$ cat config.mk
export PLATFORM = asap7
export DESIGN_NAME = mul_div_unit
export DESIGN_NICKNAME = d
export VERILOG_FILES = /design/src/rtl/mul_div_unit.sv
export SDC_FILE = /design/constraint.sdc
export NUM_CORES = 1
export LEC_CHECK = 0
export BUFFER_PORTS_ARGS = -buffer_cell BUFx4_ASAP7_75t_R
export CAP_MARGIN = 0
export CORE_MARGIN = 1
export CORE_UTILIZATION = 45
export CORNER = WC
export CTS_CLUSTER_SIZE = 12
export DETAILED_ROUTE_END_ITERATION = 8
export GPL_ROUTABILITY_DRIVEN = 0
export HOLD_SLACK_MARGIN = 5.0
export PLACE_DENSITY_LB_ADDON = 0.15
export SYNTH_ARGS = -nofsm -noshare
export SYNTH_HDL_FRONTEND = slang
export SYNTH_SLANG_ARGS = --single-unit
export TNS_END_PERCENT = 5
$ cat constraint.sdc
# times in ps, capacitances in fF
create_clock -name clk -period 811 [get_ports clk]
set_input_delay 81.1 -clock clk [delete_from_list [all_inputs] [get_ports clk]]
set_output_delay 81.1 -clock clk [all_outputs]
set_load 2 [all_outputs]
$ cat src/rtl/mul_div_unit.sv
// ---------------------------------------------------------------------------
// mul_div_unit
//
// Iterative RV32M-style multiply/divide unit. Multiplication is radix-2
// shift-add on operand magnitudes. Division is radix-2 restoring division on
// magnitudes. Both run one bit per clock for XLEN clocks. A single FIX cycle
// afterwards applies the result signs and selects the requested half.
// Divide-by-zero and signed overflow bypass the iteration and complete
// directly from IDLE.
//
// Build option:
//   MUL_DIV_UNIT_DIV_EN  when defined, the divider datapath is compiled and
//                        all eight ops are supported. When undefined, divide
//                        ops (funct3[2]==1) complete one cycle after
//                        acceptance with result_o = 0 and illegal_o = 1.
//
// Parameters:
//   XLEN       operand/result width (8..64, even)
//
// Ports:
//   clk        sole clock, rising edge
//   rst_n      asynchronous active-low reset
//   valid_i    request valid
//   ready_o    unit can accept a request (high only in IDLE)
//   funct3     000 MUL, 001 MULH, 010 MULHSU, 011 MULHU,
//              100 DIV, 101 DIVU, 110 REM, 111 REMU
//   a_i        rs1 operand
//   b_i        rs2 operand
//   flush_i    abort any in-flight operation (highest priority)
//   valid_o    result valid
//   ready_i    consumer takes result
//   result_o   result, forced to 0 while valid_o is low
//   illegal_o  op not supported in this build, qualified by valid_o
//   busy_o     unit is not in IDLE
// ---------------------------------------------------------------------------
module mul_div_unit #(
    parameter int XLEN = 32
) (
    input  logic            clk,
    input  logic            rst_n,
    input  logic            valid_i,
    output logic            ready_o,
    input  logic [2:0]      funct3,
    input  logic [XLEN-1:0] a_i,
    input  logic [XLEN-1:0] b_i,
    input  logic            flush_i,
    output logic            valid_o,
    input  logic            ready_i,
    output logic [XLEN-1:0] result_o,
    output logic            illegal_o,
    output logic            busy_o
);

    localparam int CW = $clog2(XLEN);
    localparam logic [CW-1:0] LAST_ITER = CW'(XLEN - 1);

    localparam logic [1:0] IDLE = 2'd0;
    localparam logic [1:0] CALC = 2'd1;
    localparam logic [1:0] FIX  = 2'd2;
    localparam logic [1:0] DONE = 2'd3;

`ifdef MUL_DIV_UNIT_DIV_EN
    localparam logic [XLEN-1:0] MOST_NEG = {1'b1, {(XLEN-1){1'b0}}};
`endif

    // State and datapath registers
    logic [1:0]      state_q, state_d;
    logic [CW-1:0]   cnt_q, cnt_d;
    logic [2:0]      op_q, op_d;
    logic            neg_a_q, neg_a_d;
    logic            neg_b_q, neg_b_d;
    logic [XLEN-1:0] opb_q, opb_d;
    logic [XLEN-1:0] hi_q, hi_d;
    logic [XLEN-1:0] lo_q, lo_d;
    logic [XLEN-1:0] result_q, result_d;
    logic            illegal_q, illegal_d;

    // Operand decode
    logic            a_signed, b_signed;
    logic            a_neg, b_neg;
    logic [XLEN-1:0] a_mag, b_mag;

    // Iteration and sign-fix datapath
    logic [XLEN-1:0]   mul_addend;
    logic [XLEN:0]     mul_sum;
    logic [2*XLEN-1:0] prod;
    logic [2*XLEN-1:0] prod_fix;
`ifdef MUL_DIV_UNIT_DIV_EN
    logic [XLEN:0]     div_diff;
    logic [XLEN-1:0]   quo_fix;
    logic [XLEN-1:0]   rem_fix;
`endif

    // Signedness of each operand per op. MUL only needs the low half, so
    // treating it as unsigned gives the same bits. Magnitudes are taken here
    // so the iteration runs purely unsigned. The most-negative value maps
    // onto itself, which is the correct unsigned magnitude.
    always_comb begin
        a_signed = 1'b0;
        b_signed = 1'b0;
        case (funct3)
            3'b001: begin
                a_signed = 1'b1;
                b_signed = 1'b1;
            end
            3'b010: a_signed = 1'b1;
            3'b100, 3'b110: begin
                a_signed = 1'b1;
                b_signed = 1'b1;
            end
            default: begin
                a_signed = 1'b0;
                b_signed = 1'b0;
            end
        endcase
        a_neg = a_signed & a_i[XLEN-1];
        b_neg = b_signed & b_i[XLEN-1];
        a_mag = a_neg ? -a_i : a_i;
        b_mag = b_neg ? -b_i : b_i;
    end

    // {hi_q, lo_q} is the running product for multiply. The multiplier
    // starts in lo_q and its bits are consumed from the bottom as the product
    // shifts right. For divide, lo_q starts as the dividend. It shifts left
    // into the partial remainder hi_q and collects quotient bits from the
    // bottom. The restoring step compares hi_q:next-dividend-bit against
    // the divisor.
    always_comb begin
        mul_addend = lo_q[0] ? opb_q : '0;
        mul_sum    = {1'b0, hi_q} + {1'b0, mul_addend};
        prod       = {hi_q, lo_q};
        prod_fix   = (neg_a_q ^ neg_b_q) ? -prod : prod;
`ifdef MUL_DIV_UNIT_DIV_EN
        div_diff   = {hi_q, lo_q[XLEN-1]} - {1'b0, opb_q};
        quo_fix    = (neg_a_q ^ neg_b_q) ? -lo_q : lo_q;
        rem_fix    = neg_a_q ? -hi_q : hi_q;
`endif
    end

    // Next-state logic. Flush overrides everything, including a pending
    // accept and a consumer handshake. result_q/illegal_q are written only on
    // entry to DONE and cleared on every exit, so they read as zero whenever
    // valid_o is low.
    always_comb begin
        state_d   = state_q;
        cnt_d     = cnt_q;
        op_d      = op_q;
        neg_a_d   = neg_a_q;
        neg_b_d   = neg_b_q;
        opb_d     = opb_q;
        hi_d      = hi_q;
        lo_d      = lo_q;
        result_d  = result_q;
        illegal_d = illegal_q;

        if (flush_i) begin
            state_d   = IDLE;
            cnt_d     = '0;
            result_d  = '0;
            illegal_d = 1'b0;
        end else begin
            case (state_q)
                IDLE: begin
                    if (valid_i) begin
                        op_d    = funct3;
                        neg_a_d = a_neg;
                        neg_b_d = b_neg;
                        cnt_d   = '0;
                        hi_d    = '0;
                        if (!funct3[2]) begin
                            opb_d   = a_mag;
                            lo_d    = b_mag;
                            state_d = CALC;
                        end else begin
`ifdef MUL_DIV_UNIT_DIV_EN
                            if (b_i == '0) begin
                                result_d = funct3[1] ? a_i : '1;
                                state_d  = DONE;
                            end else if (!funct3[0] && (a_i == MOST_NEG) && (b_i == '1)) begin
                                result_d = funct3[1] ? '0 : a_i;
                                state_d  = DONE;
                            end else begin
                                opb_d   = b_mag;
                                lo_d    = a_mag;
                                state_d = CALC;
                            end
`else
                            result_d  = '0;
                            illegal_d = 1'b1;
                            state_d   = DONE;
`endif
                        end
                    end
                end

                CALC: begin
`ifdef MUL_DIV_UNIT_DIV_EN
                    if (op_q[2]) begin
                        if (!div_diff[XLEN]) begin
                            hi_d = div_diff[XLEN-1:0];
                            lo_d = {lo_q[XLEN-2:0], 1'b1};
                        end else begin
                            hi_d = {hi_q[XLEN-2:0], lo_q[XLEN-1]};
                            lo_d = {lo_q[XLEN-2:0], 1'b0};
                        end
                    end else begin
                        hi_d = mul_sum[XLEN:1];
                        lo_d = {mul_sum[0], lo_q[XLEN-1:1]};
                    end
`else
                    hi_d = mul_sum[XLEN:1];
                    lo_d = {mul_sum[0], lo_q[XLEN-1:1]};
`endif
                    if (cnt_q == LAST_ITER) begin
                        cnt_d   = '0;
                        state_d = FIX;
                    end else begin
                        cnt_d = cnt_q + CW'(1);
                    end
                end

                FIX: begin
                    case (op_q)
                        3'b000:                 result_d = prod_fix[XLEN-1:0];
                        3'b001, 3'b010, 3'b011: result_d = prod_fix[2*XLEN-1:XLEN];
`ifdef MUL_DIV_UNIT_DIV_EN
                        3'b100, 3'b101:         result_d = quo_fix;
                        3'b110, 3'b111:         result_d = rem_fix;
`endif
                        default:                result_d = '0;
                    endcase
                    illegal_d = 1'b0;
                    state_d   = DONE;
                end

                DONE: begin
                    if (ready_i) begin
                        result_d  = '0;
                        illegal_d = 1'b0;
                        state_d   = IDLE;
                    end
                end

                default: begin
                    state_d   = IDLE;
                    cnt_d     = '0;
                    result_d  = '0;
                    illegal_d = 1'b0;
                end
            endcase
        end
    end

    // Register update. Reset discards any in-flight operation.
    always_ff @(posedge clk or negedge rst_n) begin
        if (!rst_n) begin
            state_q   <= IDLE;
            cnt_q     <= '0;
            op_q      <= '0;
            neg_a_q   <= 1'b0;
            neg_b_q   <= 1'b0;
            opb_q     <= '0;
            hi_q      <= '0;
            lo_q      <= '0;
            result_q  <= '0;
            illegal_q <= 1'b0;
        end else begin
            state_q   <= state_d;
            cnt_q     <= cnt_d;
            op_q      <= op_d;
            neg_a_q   <= neg_a_d;
            neg_b_q   <= neg_b_d;
            opb_q     <= opb_d;
            hi_q      <= hi_d;
            lo_q      <= lo_d;
            result_q  <= result_d;
            illegal_q <= illegal_d;
        end
    end

    assign ready_o   = (state_q == IDLE);
    assign busy_o    = (state_q != IDLE);
    assign valid_o   = (state_q == DONE);
    assign result_o  = result_q;
    assign illegal_o = illegal_q;

endmodule

==> results of run 1 <==
[final cells by class]
| cell class | count | area, µm² | area share |
|---|---|---|---|
| Clock buffer | 20 | 3.95 | 0.0191 |
| Clock inverter | 12 | 1.04 | 0.00499 |
| Inverter | 81 | 3.54 | 0.0171 |
| Multi-Input combinational cell | 1080 | 121 | 0.584 |
| Sequential cell | 141 | 53.5 | 0.258 |
| Tap cell | 150 | 4.37 | 0.0211 |
| Tie cell | 141 | 6.17 | 0.0297 |
| Timing Repair Buffer | 140 | 13.8 | 0.0664 |
[synthesized netlist by cell type (2+ instances only)]
cell	n
MAJx2	13
OA21x2	103
XOR2x2	51
NAND2x1	66
AND3x1	58
OA31x2	4
OA22x2	7
NOR3x1	8
AOI21x1	40
DFFASRHQNx1	141
OR4x1	25
AO21x1	114
BUFx2	120
AOI221x1	2
AO31x2	4
OAI22x1	15
XNOR2x2	111
OAI21x1	32
AO33x2	2
AO32x1	31
AO211x2	3
AND5x1	12
INVx1	81
OR3x1	80
NAND3x1	5
AO22x1	4
OR5x1	9
AO221x1	9
AO222x2	15
OA211x2	29
AOI211x1	6
OR5x2	2
NOR2x1	69
OR2x2	45
AND2x2	55
AND4x1	45
[power by group]
part | internal, mW | total [mW] | switching (mW)
Combinational | 0.547 | 1.00 | 0.455
Clock | 0.0851 | 0.155 | 0.0701
Sequential | 0.245 | 0.384 | 0.139
Total | 0.877 | 1.54 | 0.663
[cells by family after synthesis]
logic type               Yosys count  share of synthesized area
other                              1                   0.000234
XOR/XNOR                         162                      0.139
AO/OA/AOI/OAI                    424                      0.259
AND/OR/NAND/NOR                  480                      0.239
flip-flops                       141                      0.286
adder cells (fa/ha/maj)           14                     0.0102
buffers and inverters            202                     0.0662
[how the worst max path moves through the flow]
stage                        from   endpoint  slack [ps]  cells after the start
final                     lo_q[0]   hi_q[30]         111                     10
after global routing      lo_q[0]   hi_q[30]          83                     10
after CTS                 lo_q[0]   hi_q[29]         118                     10
after detailed placement   a_i[3]  opb_q[28]         106                      9
after global placement     a_i[3]  opb_q[27]         109                      9
after floorplan           lo_q[0]   hi_q[11]           6                     16
[routing by layer]
metal | share of wire | wire length (µm)
M2 | 0.40 | 1860
M3 | 0.49 | 2260
M4 | 0.091 | 423
M5 | 0.018 | 83
M6 | 0 | 0
M7 | 0 | 0
[per-stage QoR]
stage / std cells / hold slack, ps / worst slack, ps
2_1_floorplan: 1564 / 52.9 / 5.96
3_3_place_gp: 1724 / 89.0 / 109
3_5_place_dp: 1724 / 86.6 / 106
4_1_cts: 1765 / 13.8 / 118
5_1_grt: 1765 / 8.39 / 82.7
6_report: 1765 / 10.1 / 111
[placed cells by master (no fill, tap or decap), types with 25 or more instances in the layout]
cell type / instances
AO32x1: 31
OAI21x1: 32
DFFASRHQNx1: 141
XNOR2x2: 111
OR3x1: 80
AO21x1: 113
TIEHIx1: 141
BUFx2: 26
OA21x2: 103
INVx1: 81
XOR2x2: 51
OA211x2: 29
NOR2x1: 69
NAND2x1: 66
AND2x2: 55
AND4x1: 45
BUFx4: 107
OR4x1: 25
AOI21x1: 40
AND3x1: 58
OR2x2: 45
[critical path: stages (launching register included)]
cell,delay [ps]
DFFASRHQNx1,101
BUFx6f,52
BUFx6f,77
NOR2x1,49
XNOR2x2,60
AND4x1,61
AND3x1,44
AO21x1,46
AOI221x1,53
OA211x2,65
AO221x1,47
[flip-flops by register name (all words and copies together), names as in the netlist]
register / flops
hi_q: 32
result_o: 32
illegal_o: 1
opb_q: 32
neg_a_q: 1
cnt_q: 5
lo_q: 32
op_q: 3
neg_b_q: 1
state_q: 2
==> summary.md, run 1 <==
| Metric | Value |
|---|---|
| Cts hold-fix bufs | 9 |
| Filler cell count in the final layout | 2237 |
| Dpl hpwl | 3.62 mm |
| Final period util | 0.863 |
| Synth async-reset ratio | 1.00 |
| CTS tree | built |
| CTS Buf Count | 17 |
| Critical Path Fanout Max | 62 |
| Post-synth top area share | 0.286 |
| CTS sink cnt | 141 |
| Max clock buf depth | 2 |
| Most frequently used flop master after synthesis | DFFASRHQNx1 |
| VDD IR max | 2.44 mV |
| Maximum capacitance violations | 0 |
| Die Ht | 22.4 µm |
| WP data arrival | 819 ps |
| Clk slew on worst S/H paths | 25 ps |
| Number of global-route vias before repair | 12600 |
| Register area share after synthesis | 0.286 |
| CTS H-tree depth | 4 |
| Routed WL | 4.63 mm |
| CP Capture Type | flop |
| Slew Limit Fails | 0 |
| Utilization after layout | 0.504 |
| Req. time, crit path | 930 ps |
| Aggregate negative setup slack | 0 ps |
| DR vias | 14300 |
| FMAX | 1.43 GHz |
| M2 Track Usage GR | 0.270 |
| Pin count of the biggest net entering global routing | 63 |
| Pwr dens | 7440 mW/mm² |
| Main area contributors after synthesis | DFFASRHQNx1 29%, XNOR2x2 9.5%, OA21x2 5.6%, AO21x1 5.3%, BUFx2 4.7% |
| DR pass1 iterations | 4 |
| Unrepaired setup endpoints after global routing | false |
| R2R cell count | 10 |
| Slew HR | 0.258 |
| Area Growth Syn to Fin | 10.9% |
| Post-route DRC | 0 |
| ANT cells | 0 |
| Leak | 2150 nW |
| Synth cell types | 44 |
| Chip Width | 22.4 µm |
| Worst min path class | in2async |
| First-pass GRT wire length | 7.00 mm |
| Placeable Area | 411 µm² |
| R2R Path Start | lo_q[0] |
| Routing usage on M3 | 0.216 |
| Rows | 75 |
| Flop-to-flop setup slack | 111 ps |
| Die area | 501 µm² |
| Share of cells above drive strength 1 | 0.385 |
| Design Power | 1.54 mW |
| Clock Root Buffer | BUFx4 |
| Final Hold Vio Count | 0 |
| Drt initial violations | 435 |
| GRT Util Overall | 0.110 |
| Input/output buffers | 107 |
| Placed standard-cell area | 202 µm² |
| Gr busiest metal | M2 |
| Status | complete, no violations |
| Syn Area/Cell | 0.131 µm² |
| Final net count | 1675 |
| Yosys warning count | 1 |
| Drt via density | 8.10 |
| Post-synthesis cell area | 187 µm² |
| DRT antenna net count | 0 |
| Num ports | 108 |
| CP Class | reg2reg |
| Min Tclk post-route | 700 ps |
| Worst slew pin tran | 237 ps |
| Avg WL per Cell | 2.62 µm |
| Crit path launch type | flop |
| Final Setup Violations | 0 |
| Gr ovfl total | 0 |
| Final clock skew | 8.18 ps |
| Final instance area | 207 µm² |
| Initial Util | 0.455 |
| GR M4 Demand/Resource | 0.0320 |
| Gate Count Post-Synth | 1424 |
| Setup Fix Bufs, Post-CTS | 0 |
| Worst R2R End | hi_q[30] |
| Post-synth top area cell | DFFASRHQNx1 |
| #FFs+latches synth | 141 |
| Clock Latency Late Sink | 131 ps |
(Power assumes the default switching activity.)
==> run 2: changes to the inputs <==
==> constraint.sdc (replaced) <==
# times in ps, capacitances in fF
create_clock -name clk -period 811 [get_ports clk]
set_input_delay 40.55 -clock clk [delete_from_list [all_inputs] [get_ports clk]]
set_output_delay 40.55 -clock clk [all_outputs]
set_load 2 [all_outputs]
==> run 2 against run 1 <==
Compared with the run above:
- first-iteration DRC count increased by 0.46%
- non-clock buffer count is 120 higher
- die area did not move
- clock skew rose by 0.060 ps
- fmax shrank 0.99%
- critical path depth did not move
- clock power rose by 6%
- setup slack worse by 7.0 ps
- combinational power barely moved
- wire length rose by 2.8%
- sequential power about the same
- count of clock-buffer cells in the layout grew 5
==> summary.md, run 2 (synthesis gave the netlist of run 1 again) <==
| Metric | Value |
|---|---|
| Most frequent cells in the layout | 147 x BUFx2, 141 x DFFASRHQNx1, 141 x TIEHIx1 |
| Delay-heaviest family, CP | simple AND/OR/NAND/NOR gates |
| Maximum capacitance violations | 0 (unchanged) |
| FMAX | 1.41 GHz (-0.99%) |
| Crit path launch type | flop |
| Max clock buf depth | 2 (unchanged) |
| Final Setup Violations | 0 (unchanged) |
| Die area | 501 µm² (unchanged) |
| Chip Width | 22.4 µm (unchanged) |
| Final worst slack | 104 ps (-7.02 ps) |
| Reg area | 53.5 µm² (unchanged) |
| Dpl hpwl | 3.61 mm (-0.15%) |
| DR vias | 14900 (+4.5%) |
| Final clock skew | 8.24 ps (+0.0599 ps) |
| Critical Path Fanout Max | 45 (-27%) |
| WP data arrival | 829 ps (+10 ps) |
| CP Capture Type | flop |
| WP buf/inv | 2 (unchanged) |
| Input/output buffers | 107 (unchanged) |
| R2R cell count | 10 (unchanged) |
| Slew Limit Fails | 0 (unchanged) |
| Post-route DRC | 0 (unchanged) |
| Die Ht | 22.4 µm (unchanged) |
| Avg WL per Cell | 2.52 µm (-3.7%) |
| CTS Buf Count | 17 (unchanged) |
| Worst slack, placed | 123 ps (+17.1 ps) |
| Drt via density | 7.93 (-2.1%) |
| Gr ovfl total | 0 (unchanged) |
| Cts hold-fix bufs | 119 (+110) |
| Unrepaired setup endpoints after global routing | false |
| Share of cells above drive strength 1 | 0.427 (+0.0426) |
| Clock Latency Late Sink | 134 ps (+3 ps) |
| Number of global-route vias before repair | 13300 (+5.3%) |
| Placeable Area | 411 µm² (unchanged) |
| DRT antenna net count | 0 (unchanged) |
| CP Class | reg2reg |
| Leak | 2270 nW (+5.7%) |
| CTS sink cnt | 141 (unchanged) |
| Final Hold Vio Count | 0 (unchanged) |
| Final period util | 0.871 (+0.00866) |
| Final net count | 1795 (+7.2%) |
| R2R Path Start | lo_q[0] |
| Setup Fix Bufs, Post-CTS | 0 (unchanged) |
| Routed WL | 4.76 mm (+2.8%) |
| Pin count of the biggest net entering global routing | 70 (+11%) |
| Commonest non-fill, non-tap cell in the layout | BUFx2 |
| Min Tclk post-route | 707 ps (+7.02 ps) |
| Pwr dens | 7230 mW/mm² (-2.8%) |
| Clk slew on worst S/H paths | 23 ps (-2 ps) |
| Worst R2R End | hi_q[30] |
| Critical path origin | lo_q[0] |
| Hold Slack | 14.1 ps (+3.95 ps) |
| Filler cell count in the final layout | 2264 (+1.2%) |
| Largest stage delay on the critical path | 124 ps (+23 ps) |
| Initial Util | 0.455 (unchanged) |
| Aggregate negative setup slack | 0 ps (unchanged) |
| Slew HR | 0.187 (-0.0715) |
| Req. time, crit path | 933 ps (+3 ps) |
| Slowest cell on the critical path | DFFASRHQNx1 |
| Worst min path class | in2async |
| DR pass1 iterations | 4 (unchanged) |
| First-pass GRT wire length | 7.27 mm (+3.9%) |
| Area Growth Syn to Fin | 15.8% |
| Worst Setup EP | hi_q[30] |
| GRT Util Overall | 0.115 (+0.00436) |
| ANT cells | 0 (unchanged) |
| Flop-to-flop setup slack | 104 ps (-7 ps) |
| CTS H-tree depth | 4 (unchanged) |
| Cell count along the critical path | 10 (unchanged) |
| Worst slew pin tran | 260 ps (+22.9 ps) |
| Num ports | 108 (unchanged) |
| CTS tree | built |
| Status | complete, no violations |
| Drt initial violations | 437 (+0.46%) |
| VDD IR max | 2.40 mV (-1.7%) |
| Rows | 75 (unchanged) |
| Area of the multi-input gates | 121 µm² (unchanged) |
| Clock Root Buffer | BUFx4 |
| Crit-path cells | BUFx6f, BUFx6f, NOR2x1, XNOR2x2, AND2x2, AND3x1, AND3x1, AOI221x1, OA211x2, AO221x1 |
run 2: layer usage:
| layer | routed length [µm] | GRT usage | share of wire |
|---|---|---|---|
| M7 | 0 | 0 | 0 |
| M5 | 94 | 0.0232 | 0.020 |
| M3 | 2330 | 0.227 | 0.49 |
| M6 | 0 | 0 | 0 |
| M4 | 436 | 0.0323 | 0.092 |
| M2 | 1900 | 0.277 | 0.40 |
run 2: how the worst min path moves through the flow:
stage,end,slack (ps)
global route,lo_q[20],5
floorplan,cnt_q[0],12
detailed placement,opb_q[26],68
global placement,opb_q[27],68
finish,opb_q[26],14
CTS,opb_q[29],5
run 2: area by class of cell:
type                       count  area share
clock buffer                  25      0.0220
clock inverter                 7     0.00269
inverter                      81      0.0164
multi-input combinational   1080       0.559
sequential                   141       0.247
tap                          150      0.0202
tie                          141      0.0285
timing repair buffer         260       0.104
run 2: power breakdown:
group          leakage [nW]  switching, mW  internal, mW
registers               326          0.140         0.245
clock network           106         0.0671        0.0974
logic                  1840          0.459         0.555
total                  2270          0.665         0.897
run 2: worst reg2reg max path: cells and delay by family (launching register included):
family | cells | stage delay, ps
AND/OR/NAND/NOR | 4 | 201
AO/OA/AOI/OAI | 3 | 157
buffers and inverters | 2 | 154
flip-flops | 1 | 124
XOR/XNOR | 1 | 60
run 2: metrics by stage:
step                cell area (µm²)  instances  total power [mW]   util
global placement                202       1725              1.38  0.491
finish                          216       1885              1.56  0.526
detailed placement              202       1725              1.38  0.491
global route                    216       1885              1.62  0.526
floorplan                       193       1564              1.25      -
CTS                             216       1876              1.56  0.525
==> run 3: changes to the inputs <==
==> constraint.sdc (replaced) <==
# times in ps, capacitances in fF
create_clock -name clk -period 890 [get_ports clk]
set_input_delay 44.5 -clock clk [delete_from_list [all_inputs] [get_ports clk]]
set_output_delay 44.5 -clock clk [all_outputs]
set_load 2 [all_outputs]
==> run 3 against run 2 <==
Compared with the run above:
- total power shrank 8.8%
- combinational power shrank 9%
- non-clock buffer count shrank 18
- first-iteration DRC count shrank 2.5%
- clock power shrank 8%
- via count shrank 0.91%
- final area shrank 0.63%
- largest cell class unchanged
- wire length shrank 1.1%
- utilization shrank 0.33 points
- critical path type unchanged
- die area is the same
==> summary.md, run 3 (synthesis gave the netlist of run 1 again) <==
| Metric | Value |
|---|---|
| Status | complete, no violations |
| Worst slew pin tran | 241 ps (-19.7 ps) |
| Placeable Area | 411 µm² (unchanged) |
| CP Capture Type | flop |
| Final Setup Violations | 0 (unchanged) |
| Slew HR | 0.248 (+0.0615) |
| Final clock skew | 9.79 ps (+1.55 ps) |
| Routed WL | 4.71 mm (-1.1%) |
| Unrepaired setup endpoints after global routing | false |
| Crit path launch type | flop |
| Area of the multi-input gates | 121 µm² (unchanged) |
| DRT antenna net count | 0 (unchanged) |
| Share of cells above drive strength 1 | 0.420 (-0.00702) |
| Critical Path Fanout Max | 56 (+24%) |
| Most frequent cells in the layout | 141 x DFFASRHQNx1, 141 x TIEHIx1, 130 x BUFx2 |
| Die area | 501 µm² (unchanged) |
| CTS sink cnt | 141 (unchanged) |
| Req. time, crit path | 986 ps (+53 ps) |
| CTS tree | built |
| Placed standard-cell area | 201 µm² (-0.22%) |
| Gr ovfl total | 0 (unchanged) |
| Final net count | 1777 (-1.0%) |
| Filler cell count in the final layout | 2226 (-1.7%) |
| Num ports | 108 (unchanged) |
| GRT Util Overall | 0.113 (-0.00128) |
| Largest stage delay on the critical path | 135 ps (+11 ps) |
| Clk slew on worst S/H paths | 23 ps (about the same) |
| Dpl hpwl | 3.65 mm (+1.1%) |
| Pwr dens | 6640 mW/mm² (-8.2%) |
| Number of global-route vias before repair | 13000 (-2.4%) |
| FMAX | 1.34 GHz (-5.3%) |
| WP buf/inv | 2 (unchanged) |
| Final period util | 0.838 (-0.0331) |
| Hold Slack | 16.1 ps (+1.99 ps) |
| Input/output buffers | 107 (unchanged) |
| M4 Wirelength | 411 µm (-5.7%) |
| Reg area | 53.5 µm² (unchanged) |
| CP Class | reg2reg |
| Slowest cell on the critical path | DFFASRHQNx1 |
| DR pass1 iterations | 4 (unchanged) |
| Clock Latency Late Sink | 135 ps (about the same) |
| Maximum capacitance violations | 0 (unchanged) |
| Clock Root Buffer | BUFx4 |
| Leak | 2250 nW (-0.80%) |
| Pin count of the biggest net entering global routing | 68 (-2.9%) |
| WP data arrival | 842 ps (+13 ps) |
| CTS H-tree depth | 4 (unchanged) |
| Drt via density | 7.94 (+0.21%) |
| Slew Limit Fails | 0 (unchanged) |
| Initial Util | 0.455 (unchanged) |
| ANT cells | 0 (unchanged) |
| DR vias | 14800 (-0.91%) |
| First-pass GRT wire length | 7.16 mm (-1.5%) |
| Final instance area | 215 µm² (-0.63%) |
| Rows | 75 (unchanged) |
| Drt initial violations | 426 (-2.5%) |
| Min Tclk post-route | 746 ps (+39.4 ps) |
| Final Hold Vio Count | 0 (unchanged) |
| Delay-heaviest family, CP | compound AO/OA/AOI/OAI gates |
| Post-route DRC | 0 (unchanged) |
| M3 routed WL | 2.28 mm (-2.1%) |
| M2 Wirelength | 1.92 mm (+1.4%) |
| Area Growth Syn to Fin | 15.1% |
| Avg WL per Cell | 2.52 µm (about the same) |
| VDD IR max | 2.34 mV (-2.4%) |
| CTS Buf Count | 17 (unchanged) |
| Chip Width | 22.4 µm (unchanged) |
| Crit-path cells | BUFx6f, BUFx6f, NOR3x1, OR4x1, OA21x2, OA31x2, OA221x2, OA31x2, XOR2x2, OAI22x1 |
| Aggregate negative setup slack | 0 ps (unchanged) |
| Worst min path class | in2reg |
| Max clock buf depth | 2 (unchanged) |
| Die Ht | 22.4 µm (unchanged) |
| Utilization after layout | 0.523 (-0.00330) |
[run 3: cell count changes in the layout (fill, tap and decap cells not counted)]
cell / change
BUFx2: -17
BUFx6f: -1
INVx4: -1
BUFx10: +3
BUFx8: -1
INVx5: -1
INVx3: -3
[run 3: where the power goes]
part / total, mW / switching [mW] / internal [mW]
clock network: 0.151 / 0.0564 / 0.0948
registers: 0.352 / 0.128 / 0.223
logic: 0.924 / 0.419 / 0.503
[run 3: timing repair]
item                       in CTS  in global routing
hold endpoints to repair      137                 18
hold buffers                   99                 16
setup buffers                   0                  0
setup endpoints to repair       0                  0
[run 3: worst min-delay path, delay by kind of cell]
family	cells	cell delay, ps
XOR/XNOR	1	30
buffers and inverters	2	51
AO/OA/AOI/OAI	2	47
[run 3: final cells by class]
cell class	instances	area share
Tap cell	150	0.0203
Multi-Input combinational cell	1080	0.563
Inverter	81	0.0165
Clock buffer	27	0.0241
Timing Repair Buffer	242	0.0981
Sequential cell	141	0.248
Tie cell	141	0.0287
Clock inverter	2	0.000813
[run 3: worst paths after layout]
check / start / end / slack, ps / cells after the start
setup / recovery: lo_q[0] / hi_q[28] / 144 / 10
hold / removal: b_i[15] / lo_q[15] / 16 / 5
setup reg to reg: lo_q[0] / hi_q[28] / 144 / 10
hold reg to reg: lo_q[7] / lo_q[7] / 101 / 1
max in group asynchronous: rst_n / opb_q[28] / 775 / 5
min in group asynchronous: rst_n / lo_q[21] / 22 / 5
[run 3: routing by layer]
metal,up-vias,part of all wire,track usage
M1,5509,-,-
M2,8378,0.41,0.280
M3,832,0.48,0.219
M4,90,0.087,0.0317
M5,0,0.019,0.0238
M6,0,0,0
M7,-,0,0
[run 3: stage by stage]
step	cells	worst slack [ps]	total power, mW
after floorplan	1564	3.61	1.14
after global placement	1720	177	1.26
after detailed placement	1720	165	1.26
after CTS	1848	164	1.42
after global routing	1864	130	1.48
final	1864	144	1.43
